`src/rtl/bfm_ahbl2apb_pkg.sv`:
```
// Shared types and constants for the AHB-Lite to APB (PM side) bridge.
// Optional ACCESS watchdog is enabled by defining BFM_AHBL2APB_TIMEOUT_EN.
package bfm_ahbl2apb_pkg;

    typedef enum logic [2:0] {
        ST_IDLE,
        ST_DPHASE,
        ST_SETUP,
        ST_ACCESS,
        ST_RESP,
        ST_ERR1,
        ST_ERR2
    } state_t;

    localparam logic [1:0] HTRANS_IDLE   = 2'b00;
    localparam logic [1:0] HTRANS_BUSY   = 2'b01;
    localparam logic [1:0] HTRANS_NONSEQ = 2'b10;
    localparam logic [1:0] HTRANS_SEQ    = 2'b11;

    localparam logic HRESP_OKAY  = 1'b0;
    localparam logic HRESP_ERROR = 1'b1;

    // Largest supported HSIZE (word); anything wider is answered with ERROR.
    localparam logic [2:0] HSIZE_MAX = 3'd2;

    localparam logic [31:0] TIMEOUT_RDATA = 32'hDEAD_BEEF;

endpackage

```
`src/rtl/bfm_ahbl2apb_wdog.sv`:
```
// ACCESS-phase watchdog: counts ACCESS cycles and flags expiry at TIMEOUT-1.
// Only instantiated when BFM_AHBL2APB_TIMEOUT_EN is defined.
module bfm_ahbl2apb_wdog #(
    parameter int TIMEOUT = 1024
) (
    input  logic clk,
    input  logic rstn,
    input  logic clr,
    input  logic en,
    output logic expired
);

    logic [15:0] cnt_reg;

    always_ff @(posedge clk or negedge rstn) begin
        if (!rstn) begin
            cnt_reg <= '0;
        end else if (clr) begin
            cnt_reg <= '0;
        end else if (en && !expired) begin
            cnt_reg <= cnt_reg + 16'd1;
        end
    end

    assign expired = en && (cnt_reg == 16'(TIMEOUT - 1));

endmodule

```
`src/rtl/bfm_ahbl2apb_pm.sv`:
```
// AHB-Lite slave to single-channel APB master, driving the PM port of the APB clock-domain bridge.
// Define BFM_AHBL2APB_TIMEOUT_EN to abort ACCESS after TIMEOUT cycles with an ERROR response.
module bfm_ahbl2apb_pm
    import bfm_ahbl2apb_pkg::*;
#(
    parameter int TPD     = 1,
    parameter int TIMEOUT = 1024
) (
    input  logic        PCLK_PM,
    input  logic        PRESETN_PM,
    input  logic        HSEL,
    input  logic [31:0] HADDR,
    input  logic        HWRITE,
    input  logic [1:0]  HTRANS,
    input  logic [2:0]  HSIZE,
    input  logic        HREADY,
    input  logic [31:0] HWDATA,
    output logic [31:0] HRDATA,
    output logic        HREADYOUT,
    output logic        HRESP,
    output logic [31:0] PADDR_PM,
    output logic        PWRITE_PM,
    output logic        PENABLE_PM,
    output logic [31:0] PWDATA_PM,
    input  logic [31:0] PRDATA_PM,
    input  logic        PREADY_PM,
    input  logic        PSLVERR_PM
);

    state_t      state_reg;
    state_t      state_next;
    logic [31:0] paddr_reg;
    logic [31:0] pwdata_reg;
    logic [31:0] hrdata_reg;
    logic        pwrite_reg;
    logic        accept;
    logic        size_err;
    logic        access_done;
    logic        timeout_hit;

    // TPD only models output delay in behavioural sims; this model is zero-delay.
    generate
        if (TPD < 0 || TIMEOUT < 2 || TIMEOUT > 65535) begin : g_param_out_of_range
        end
    endgenerate

    assign accept      = HSEL && HREADY && (HTRANS == HTRANS_NONSEQ || HTRANS == HTRANS_SEQ);
    assign size_err    = (HSIZE > HSIZE_MAX);
    assign access_done = (state_reg == ST_ACCESS) && PREADY_PM;

`ifdef BFM_AHBL2APB_TIMEOUT_EN
    bfm_ahbl2apb_wdog #(
        .TIMEOUT (TIMEOUT)
    ) u_wdog (
        .clk     (PCLK_PM),
        .rstn    (PRESETN_PM),
        .clr     (state_reg == ST_SETUP),
        .en      (state_reg == ST_ACCESS),
        .expired (timeout_hit)
    );
`else
    assign timeout_hit = 1'b0;
`endif

    always_comb begin
        state_next = state_reg;
        case (state_reg)
            ST_IDLE, ST_RESP: begin
                if (accept) begin
                    state_next = size_err ? ST_ERR1 : ST_DPHASE;
                end else begin
                    state_next = ST_IDLE;
                end
            end
            ST_DPHASE: state_next = ST_SETUP;
            ST_SETUP:  state_next = ST_ACCESS;
            ST_ACCESS: begin
                // A completion on the expiry cycle wins over the timeout.
                if (PREADY_PM) begin
                    state_next = PSLVERR_PM ? ST_ERR1 : ST_RESP;
                end else if (timeout_hit) begin
                    state_next = ST_ERR1;
                end
            end
            ST_ERR1:   state_next = ST_ERR2;
            ST_ERR2:   state_next = ST_IDLE;
            default:   state_next = ST_IDLE;
        endcase
    end

    always_ff @(posedge PCLK_PM or negedge PRESETN_PM) begin
        if (!PRESETN_PM) begin
            state_reg  <= ST_IDLE;
            paddr_reg  <= '0;
            pwrite_reg <= 1'b0;
            pwdata_reg <= '0;
            hrdata_reg <= '0;
        end else begin
            state_reg <= state_next;
            if (state_next == ST_IDLE) begin
                paddr_reg  <= '0;
                pwrite_reg <= 1'b0;
                pwdata_reg <= '0;
            end else if (state_next == ST_DPHASE) begin
                paddr_reg  <= HADDR;
                pwrite_reg <= HWRITE;
            end
            if (state_reg == ST_DPHASE) begin
                pwdata_reg <= pwrite_reg ? HWDATA : '0;
            end
            if (access_done && !pwrite_reg) begin
                hrdata_reg <= PRDATA_PM;
            end else if ((state_reg == ST_ACCESS) && timeout_hit) begin
                hrdata_reg <= TIMEOUT_RDATA;
            end
        end
    end

    assign HREADYOUT  = (state_reg == ST_IDLE) || (state_reg == ST_RESP) || (state_reg == ST_ERR2);
    assign HRESP      = ((state_reg == ST_ERR1) || (state_reg == ST_ERR2)) ? HRESP_ERROR : HRESP_OKAY;
    assign HRDATA     = hrdata_reg;
    assign PADDR_PM   = paddr_reg;
    assign PWRITE_PM  = pwrite_reg;
    assign PENABLE_PM = (state_reg == ST_ACCESS);
    assign PWDATA_PM  = pwdata_reg;

endmodule

```
`config.mk`:
```
export PLATFORM = ihp-sg13g2
export DESIGN_NAME = bfm_ahbl2apb_pm
export DESIGN_NICKNAME = d
export VERILOG_FILES = /design/src/rtl/bfm_ahbl2apb_pkg.sv /design/src/rtl/bfm_ahbl2apb_wdog.sv /design/src/rtl/bfm_ahbl2apb_pm.sv
export SDC_FILE = /design/constraint.sdc
export NUM_CORES = 1
export LEC_CHECK = 0
export BUFFER_PORTS_ARGS = -buffer_cell sg13g2_buf_4
export CAP_MARGIN = 20
export CELL_PAD_IN_SITES_DETAIL_PLACEMENT = 1
export CELL_PAD_IN_SITES_GLOBAL_PLACEMENT = 1
export CORE_MARGIN = 20
export CORE_UTILIZATION = 37
export DETAILED_ROUTE_END_ITERATION = 12
export GPL_ROUTABILITY_DRIVEN = 0
export PLACE_DENSITY_LB_ADDON = 0.1
export SETUP_SLACK_MARGIN = 0.4
export SYNTH_ARGS = -nofsm -noshare
export SYNTH_HDL_FRONTEND = slang
export SYNTH_SLANG_ARGS = --single-unit
export TNS_END_PERCENT = 20
```
`constraint.sdc`:
```
create_clock -name PCLK_PM -period 1.2 [get_ports PCLK_PM]
set_input_delay 0.3 -clock PCLK_PM [delete_from_list [all_inputs] [get_ports PCLK_PM]]
set_output_delay 0.3 -clock PCLK_PM [all_outputs]
set_load 0.01 [all_outputs]
```
==> reports/metrics.csv, run 1 <==
stage;metric;value;unit
status;status;finished with violations;
status;violations;max-fanout violations, negative setup slack;
drt;wl_per_cell;32.94;um
pwr;pwr_density_cell;994.8;nW/um^2
global_routing;grt_usage;8.221;%
sta;rsz0062_at_grt;yes;
worst_setup_path;crit_top_cell;buf_8;
sta;slew_headroom;91.56;%
drt;drtAntennaViolNets;0;
cells_and_area;drive_gt1_share;61.69;%
cells_and_area;postLayoutCoreUtil;69.08;%
sta;tightest_slew;0.2117;ns
worst_setup_path;cp_num_buf_inv;3;
worst_setup_path;crit_fanout;2;
sta;fin_ws;-0.006472;ns
floorplan;initial_core_util;38.78;%
clock_network;clk_pin_slew_worst_paths;0.03;ns
drt;vias;3514;
clock_network;clock_latency;0.29;ns
sta;setup_viol_count_final;1;
synthesis;synth.distinct_cells;22;
drt;first_iter_violations;151;
drt;wl_metal3;9030;um
worst_setup_path;cp.arrival;0.91;ns
clock_network;clockBufferDepth;2;
sta;timing.fmax;828.9;MHz
cells_and_area;design_area;13310;um^2
sta;finClkSkew;0.007739;ns
synthesis;synth-seq-cells;100;
global_routing;gr-total-overflow;0;
floorplan;fp.dieArea;33160;um^2
sta;slew_violations;0;
synthesis;synth_nets;483;
drt;wirelength;21840;um
cells_and_area;final_cell_mix;buf_8 (128), buf_4 (111), dfrbpq_2 (98);
floorplan;die_w;182.1;um
worst_setup_path;startpoint;state_reg[1];
sta;drv_fanout;1;
pwr;ir_worst_vdd;21.03;mV
worst_setup_path;path_cells;buf_8 -> buf_8 -> xor2_1 -> and2_1 -> buf_8;
global_routing;antenna_found_initial;0;
global_routing;grt_max_degree;17;
drt;metal4_wirelength;154;um
worst_setup_path;cp-end-kind;primary output;
floorplan;core-area;19270;um^2
synthesis;synth_area;7472;um^2
placed_design;dpl.hpwl;16060;um
cells_and_area;fin_nets;761;
worst_setup_path;crit_type;reg2out;
floorplan;nWellTaps;0;
synthesis;syn_inst;375;
worst_setup_path;cp_top_family;buffers and inverters;
floorplan;num_io_pins;208;
drt;viasPerCell;5.300;
worst_setup_path;cpMaxStageDelayCell;dfrbpq_2;
drt;drt-metal2-wl;12660;um
min_path;hold_path_class;in2reg;
worst_setup_path;cp-start-kind;flop;
cells_and_area;n_antenna_cell;0;
cells_and_area;area_delta_synth_final;78.14;%
run;drv_cap;0;
clock_network;cts_tree;built;
clock_network;cts_buffers;17;
cells_and_area;final_common_cell;buf_8;
pwr;p_leak;482.8;nW
synthesis;seq_area_frac_synth;65.57;%
drt;first_pass_iters;4;
worst_setup_path;crit_path_end;HRESP;
synthesis;syn-mean-instance-area;19.92;um^2
clock_network;cts_root_buf;buf_8;
sta;timing.final.crit_share;100.5;%
sta;finalCriticalPeriod;1.206;ns
drt;drc;0;
synthesis;yosysWarnings;1;
worst_setup_path;ff2ff_setup_slack;0.03;ns
worst_setup_path;cp.depth;5;
clock_network;clkSinkCount;100;
worst_setup_path;worstPathRequired;0.90;ns
worst_setup_path;r2r_cells;6;
worst_setup_path;r2r-end;HRDATA[22];
worst_setup_path;critPathMaxStageDelay;0.19;ns
placed_design;place_area;10780;um^2
placed_design;io_buffers;206;
clock_network;hold_buffers;0;
sta;hold_violations;0;
floorplan;rows;36;
global_routing;grt_pass1_vias;3890;
global_routing;grt_pass1_wl;30120;um
worst_setup_path;r2r-start;state_reg[1];
floorplan;die_height;182.1;um
clock_network;htree_num_levels;4;
[metal layers]
layer | vias up | share of wire [%] | track usage, %
Metal1 | 1845 | - | -
Metal2 | 1646 | 58 | 20.53
Metal3 | 23 | 41 | 13.18
Metal4 | 0 | 0.71 | 0
Metal5 | - | 0 | 0
[cells in the mapped netlist, drive strengths merged]
| cell | instances | area (um^2) |
|---|---|---|
| dfrbpq | 100 | 4899 |
| nand2 | 69 | 500.8 |
| o21ai | 68 | 616.9 |
| inv | 66 | 359.3 |
| mux2 | 32 | 580.6 |
| buf | 18 | 272.2 |
| a21oi | 4 | 36.29 |
| nor2 | 3 | 25.40 |
| nor2b | 3 | 30.84 |
| and2 | 2 | 18.14 |
| nand2b | 2 | 18.14 |
| nor4 | 2 | 43.55 |
| a21o | 1 | 12.70 |
| and4 | 1 | 14.52 |
| nand3 | 1 | 9.072 |
| nand4 | 1 | 10.89 |
| nor3 | 1 | 9.072 |
| xor2 | 1 | 14.52 |
[worst reg2reg max path: cells and delay by family, from the launching register on]
kind / cells / stage delay [ns]
AND/OR/NAND/NOR: 2 / 0.41
buffers and inverters: 3 / 0.27
flip-flops: 1 / 0.19
multiplexers: 1 / 0.17
[how the worst min path moves through the flow]
stage                     to  cells after the start     startpoint
2_1_floorplan   PADDR_PM[10]                      2   PADDR_PM[10]
3_3_place_gp    PWDATA_PM[1]                      2   PWDATA_PM[1]
3_5_place_dp   PWDATA_PM[11]                      2  PWDATA_PM[11]
5_1_grt        PWDATA_PM[15]                      3     HWDATA[15]
6_report       PWDATA_PM[27]                      3     HWDATA[27]
4_1_cts          PADDR_PM[7]                      3       HADDR[7]
[logic make-up (layout without fill, tap and decap cells)]
family,Yosys count,after routing,synth area share [%]
xor gates and xnor gates,1,1,0.1943
and+or+nand+nor,85,85,9.106
DFF,100,100,65.57
AOI/OAI and AO/OA,73,73,8.912
muxes,32,32,7.771
buffers and inverters,84,372,8.451
[where the power goes]
group | internal [mW] | switching [mW] | total, mW
sequential | 5.67 | 0.417 | 6.08
clock | 2.02 | 1.01 | 3.04
combinational | 2.77 | 1.35 | 4.12
[stage by stage]
stage	power, mW	instances	setup TNS [ns]	hold WS, ns	setup WS (ns)
after floorplan	7.020	375	0	0.3008	0.1002
after global placement	8.604	614	0	0.2900	0.01080
after detailed placement	8.685	614	-0.1672	0.2912	-0.03628
after CTS	12.34	656	-0.009834	0.1471	-0.009834
after global routing	13.71	663	-0.07429	0.1376	-0.06459
final	13.24	663	-0.006472	0.1611	-0.006472
[cell type report]
| class | instances | area, um^2 |
|---|---|---|
| Timing Repair Buffer | 277 | 4997 |
| Clock inverter | 12 | 65.32 |
| Clock buffer | 17 | 749.3 |
| Multi-Input combinational cell | 191 | 2063 |
| Fill cell | 1051 | 5958 |
| Sequential cell | 100 | 5077 |
| Inverter | 66 | 359.3 |
[timing repair]
item / in CTS / in global routing
endpoints found under the hold margin: 0 / 0
setup endpoints to repair: 199 / 199
gates resized for setup: 87 / 191
pin swaps: 9 / 13
setup buffers: 13 / 7
No activity file was read; power rests on OpenSTA's default activity.
==> run 2: changes to the inputs <==
BUFFER_PORTS_ARGS = -buffer_cell sg13g2_buf_2   (was -buffer_cell sg13g2_buf_4)
==> run 2 against run 1 <==
- the flow finishes with violations (max-fanout violations)
- clock skew is 0.00065 ns lower
- power is 9.7% lower
- sequential power is 4.9% lower
- fmax up 7.2%
- die area unchanged
- sequential share of layout area up 5.5 points
- cell count up 0.60%
- non-clock buffer count grew 4
- core utilization shrank 11 points
- critical endpoint unchanged
==> reports/metrics.csv, run 2 (synthesis gave the netlist of run 1 again) <==
stage;metric;value;unit
worst_setup_path;cp-end-kind;primary output;
floorplan;fp.dieArea;33160;um^2
clock_network;htree_num_levels;4;
sta;timing.fmax;888.5;MHz
placed_design;io_buffers;206;
floorplan;die_w;182.1;um
drt;wirelength;19900;um
global_routing;gr-total-overflow;0;
global_routing;antenna_found_initial;0;
min_path;hold_depth;3;
cells_and_area;design_area;11240;um^2
placed_design;dpl.hpwl;15710;um
clock_network;clkSinkCount;100;
drt;viasPerCell;5.156;
clock_network;clock_latency;0.29;ns
sta;drv_fanout;1;
worst_setup_path;startpoint;state_reg[1];
pwr;switching_share;21.66;%
pwr;finalPower;11.96;mW
floorplan;initial_core_util;38.78;%
floorplan;nWellTaps;0;
pwr;pwr_density_cell;1064;nW/um^2
global_routing;grt_max_degree;17;
placed_design;place_ws;-0.01946;ns
cells_and_area;final_cell_mix;buf_2 (220), dfrbpq_1 (97), inv_1 (78);
worst_setup_path;worstPathRequired;0.90;ns
sta;tightest_slew;0.2175;ns
global_routing;grt_pass1_vias;3836;
pwr;combPwrFrac;26.3;%
worst_setup_path;r2r_cells;6;
worst_setup_path;r2r-start;state_reg[1];
floorplan;num_io_pins;208;
clock_network;clk_pin_slew_worst_paths;0.03;ns
global_routing;grt_usage;7.786;%
min_path;hold_path_class;in2reg;
pwr;p_int;9.368;mW
global_routing;grt_pass1_wl;28670;um
run;drv_cap;0;
clock_network;cts_root_buf;buf_8;
worst_setup_path;ff2ff_setup_slack;0.08;ns
pwr;clkPwrFrac;25.4;%
pwr;ir_worst_vdd;15.54;mV
cells_and_area;area_delta_synth_final;50.39;%
cells_and_area;drive_gt1_share;46.18;%
sta;slew_headroom;91.33;%
drt;wl_metal3;8928;um
pwr;p_switching;2.591;mW
drt;wl_per_cell;29.84;um
floorplan;core-area;19270;um^2
worst_setup_path;crit_path_end;HRESP;
status;status;finished with violations;
drt;drc;0;
drt;metal4_wirelength;47;um
clock_network;hold_buffers;0;
clock_network;clockBufferDepth;2;
cells_and_area;n_antenna_cell;0;
drt;first_pass_iters;4;
sta;hold_violations;0;
drt;drt-metal2-wl;10930;um
sta;timing.hold.ws;0.1687;ns
pwr;pwr-share-seq;48.3;%
placed_design;place_area;9591;um^2
drt;first_iter_violations;101;
sta;finalCriticalPeriod;1.125;ns
floorplan;die_height;182.1;um
drt;drtAntennaViolNets;0;
clock_network;cts_tree;built;
worst_setup_path;r2r-end;HRDATA[27];
sta;timing.final.crit_share;93.79;%
cells_and_area;final_common_cell;buf_2;
worst_setup_path;crit_type;reg2out;
sta;setup_viol_count_final;0;
cells_and_area;layoutNonFillerInstCount;667;
sta;fin_ws;0.07452;ns
pwr;p_leak;538.8;nW
sta;slew_violations;0;
placed_design;dp_cells;613;
cells_and_area;fin_nets;765;
drt;vias;3439;
status;violations;max-fanout violations;
floorplan;rows;36;
sta;finClkSkew;0.007086;ns
clock_network;cts_buffers;17;
worst_setup_path;cp.arrival;0.83;ns
worst_setup_path;crit_fanout;3;
sta;rsz0062_at_grt;yes;
cells_and_area;fillers;1224;
worst_setup_path;cp-start-kind;flop;
[run 2: power groups by stage]
stage | registers, mW | clock network (mW) | logic [mW]
after floorplan | 5.90 | 0 | 1.12
after global placement | 5.78 | 0 | 2.34
after detailed placement | 5.81 | 0 | 2.37
after CTS | 5.78 | 3.10 | 2.86
after global routing | 5.84 | 3.20 | 3.37
final | 5.78 | 3.04 | 3.14
[run 2: repair_timing]
| item | CTS | global route |
|---|---|---|
| endpoints found under the setup margin | 199 | 199 |
| setup buffers | 18 | 7 |
| pin swaps | 6 | 26 |
| resized for setup | 42 | 48 |
[run 2: metrics by stage]
step	utilization, %	TNS [ns]
after floorplan	-	0
after global placement	49.77	0
after detailed placement	49.77	-0.05497
after CTS	56.59	0
after global routing	58.31	0
final	58.31	0
[run 2: per-layer routing]
metal	vias to the layer above	GRT usage [%]	share of wire (%)
Metal2	1592	19.20	55
Metal5	-	0	0
Metal4	0	0	0.24
Metal3	7	12.67	45
Metal1	1840	-	-
[run 2: worst min path at each step]
stage                        from             to
floorplan            PADDR_PM[10]   PADDR_PM[10]
detailed placement   PADDR_PM[27]   PADDR_PM[27]
finish                  HWDATA[0]   PWDATA_PM[0]
CTS                    HWDATA[20]  PWDATA_PM[20]
global route           HWDATA[22]  PWDATA_PM[22]
global placement    PWDATA_PM[29]  PWDATA_PM[29]
[run 2: layout make-up]
class | count | area (um^2) | area share (%)
Clock buffer | 17 | 749.3 | 6.669
Clock inverter | 12 | 65.32 | 0.5813
Inverter | 66 | 359.3 | 3.197
Multi-Input combinational cell | 191 | 2048 | 18.23
Sequential cell | 100 | 4904 | 43.65
Timing Repair Buffer | 281 | 3110 | 27.68
[run 2: worst max-delay path: stages (launching register included)]
cell and delay [ns]:
dfrbpq_2 0.19, buf_8 0.07, xor2_1 0.09, and2_1 0.11, buf_8 0.08
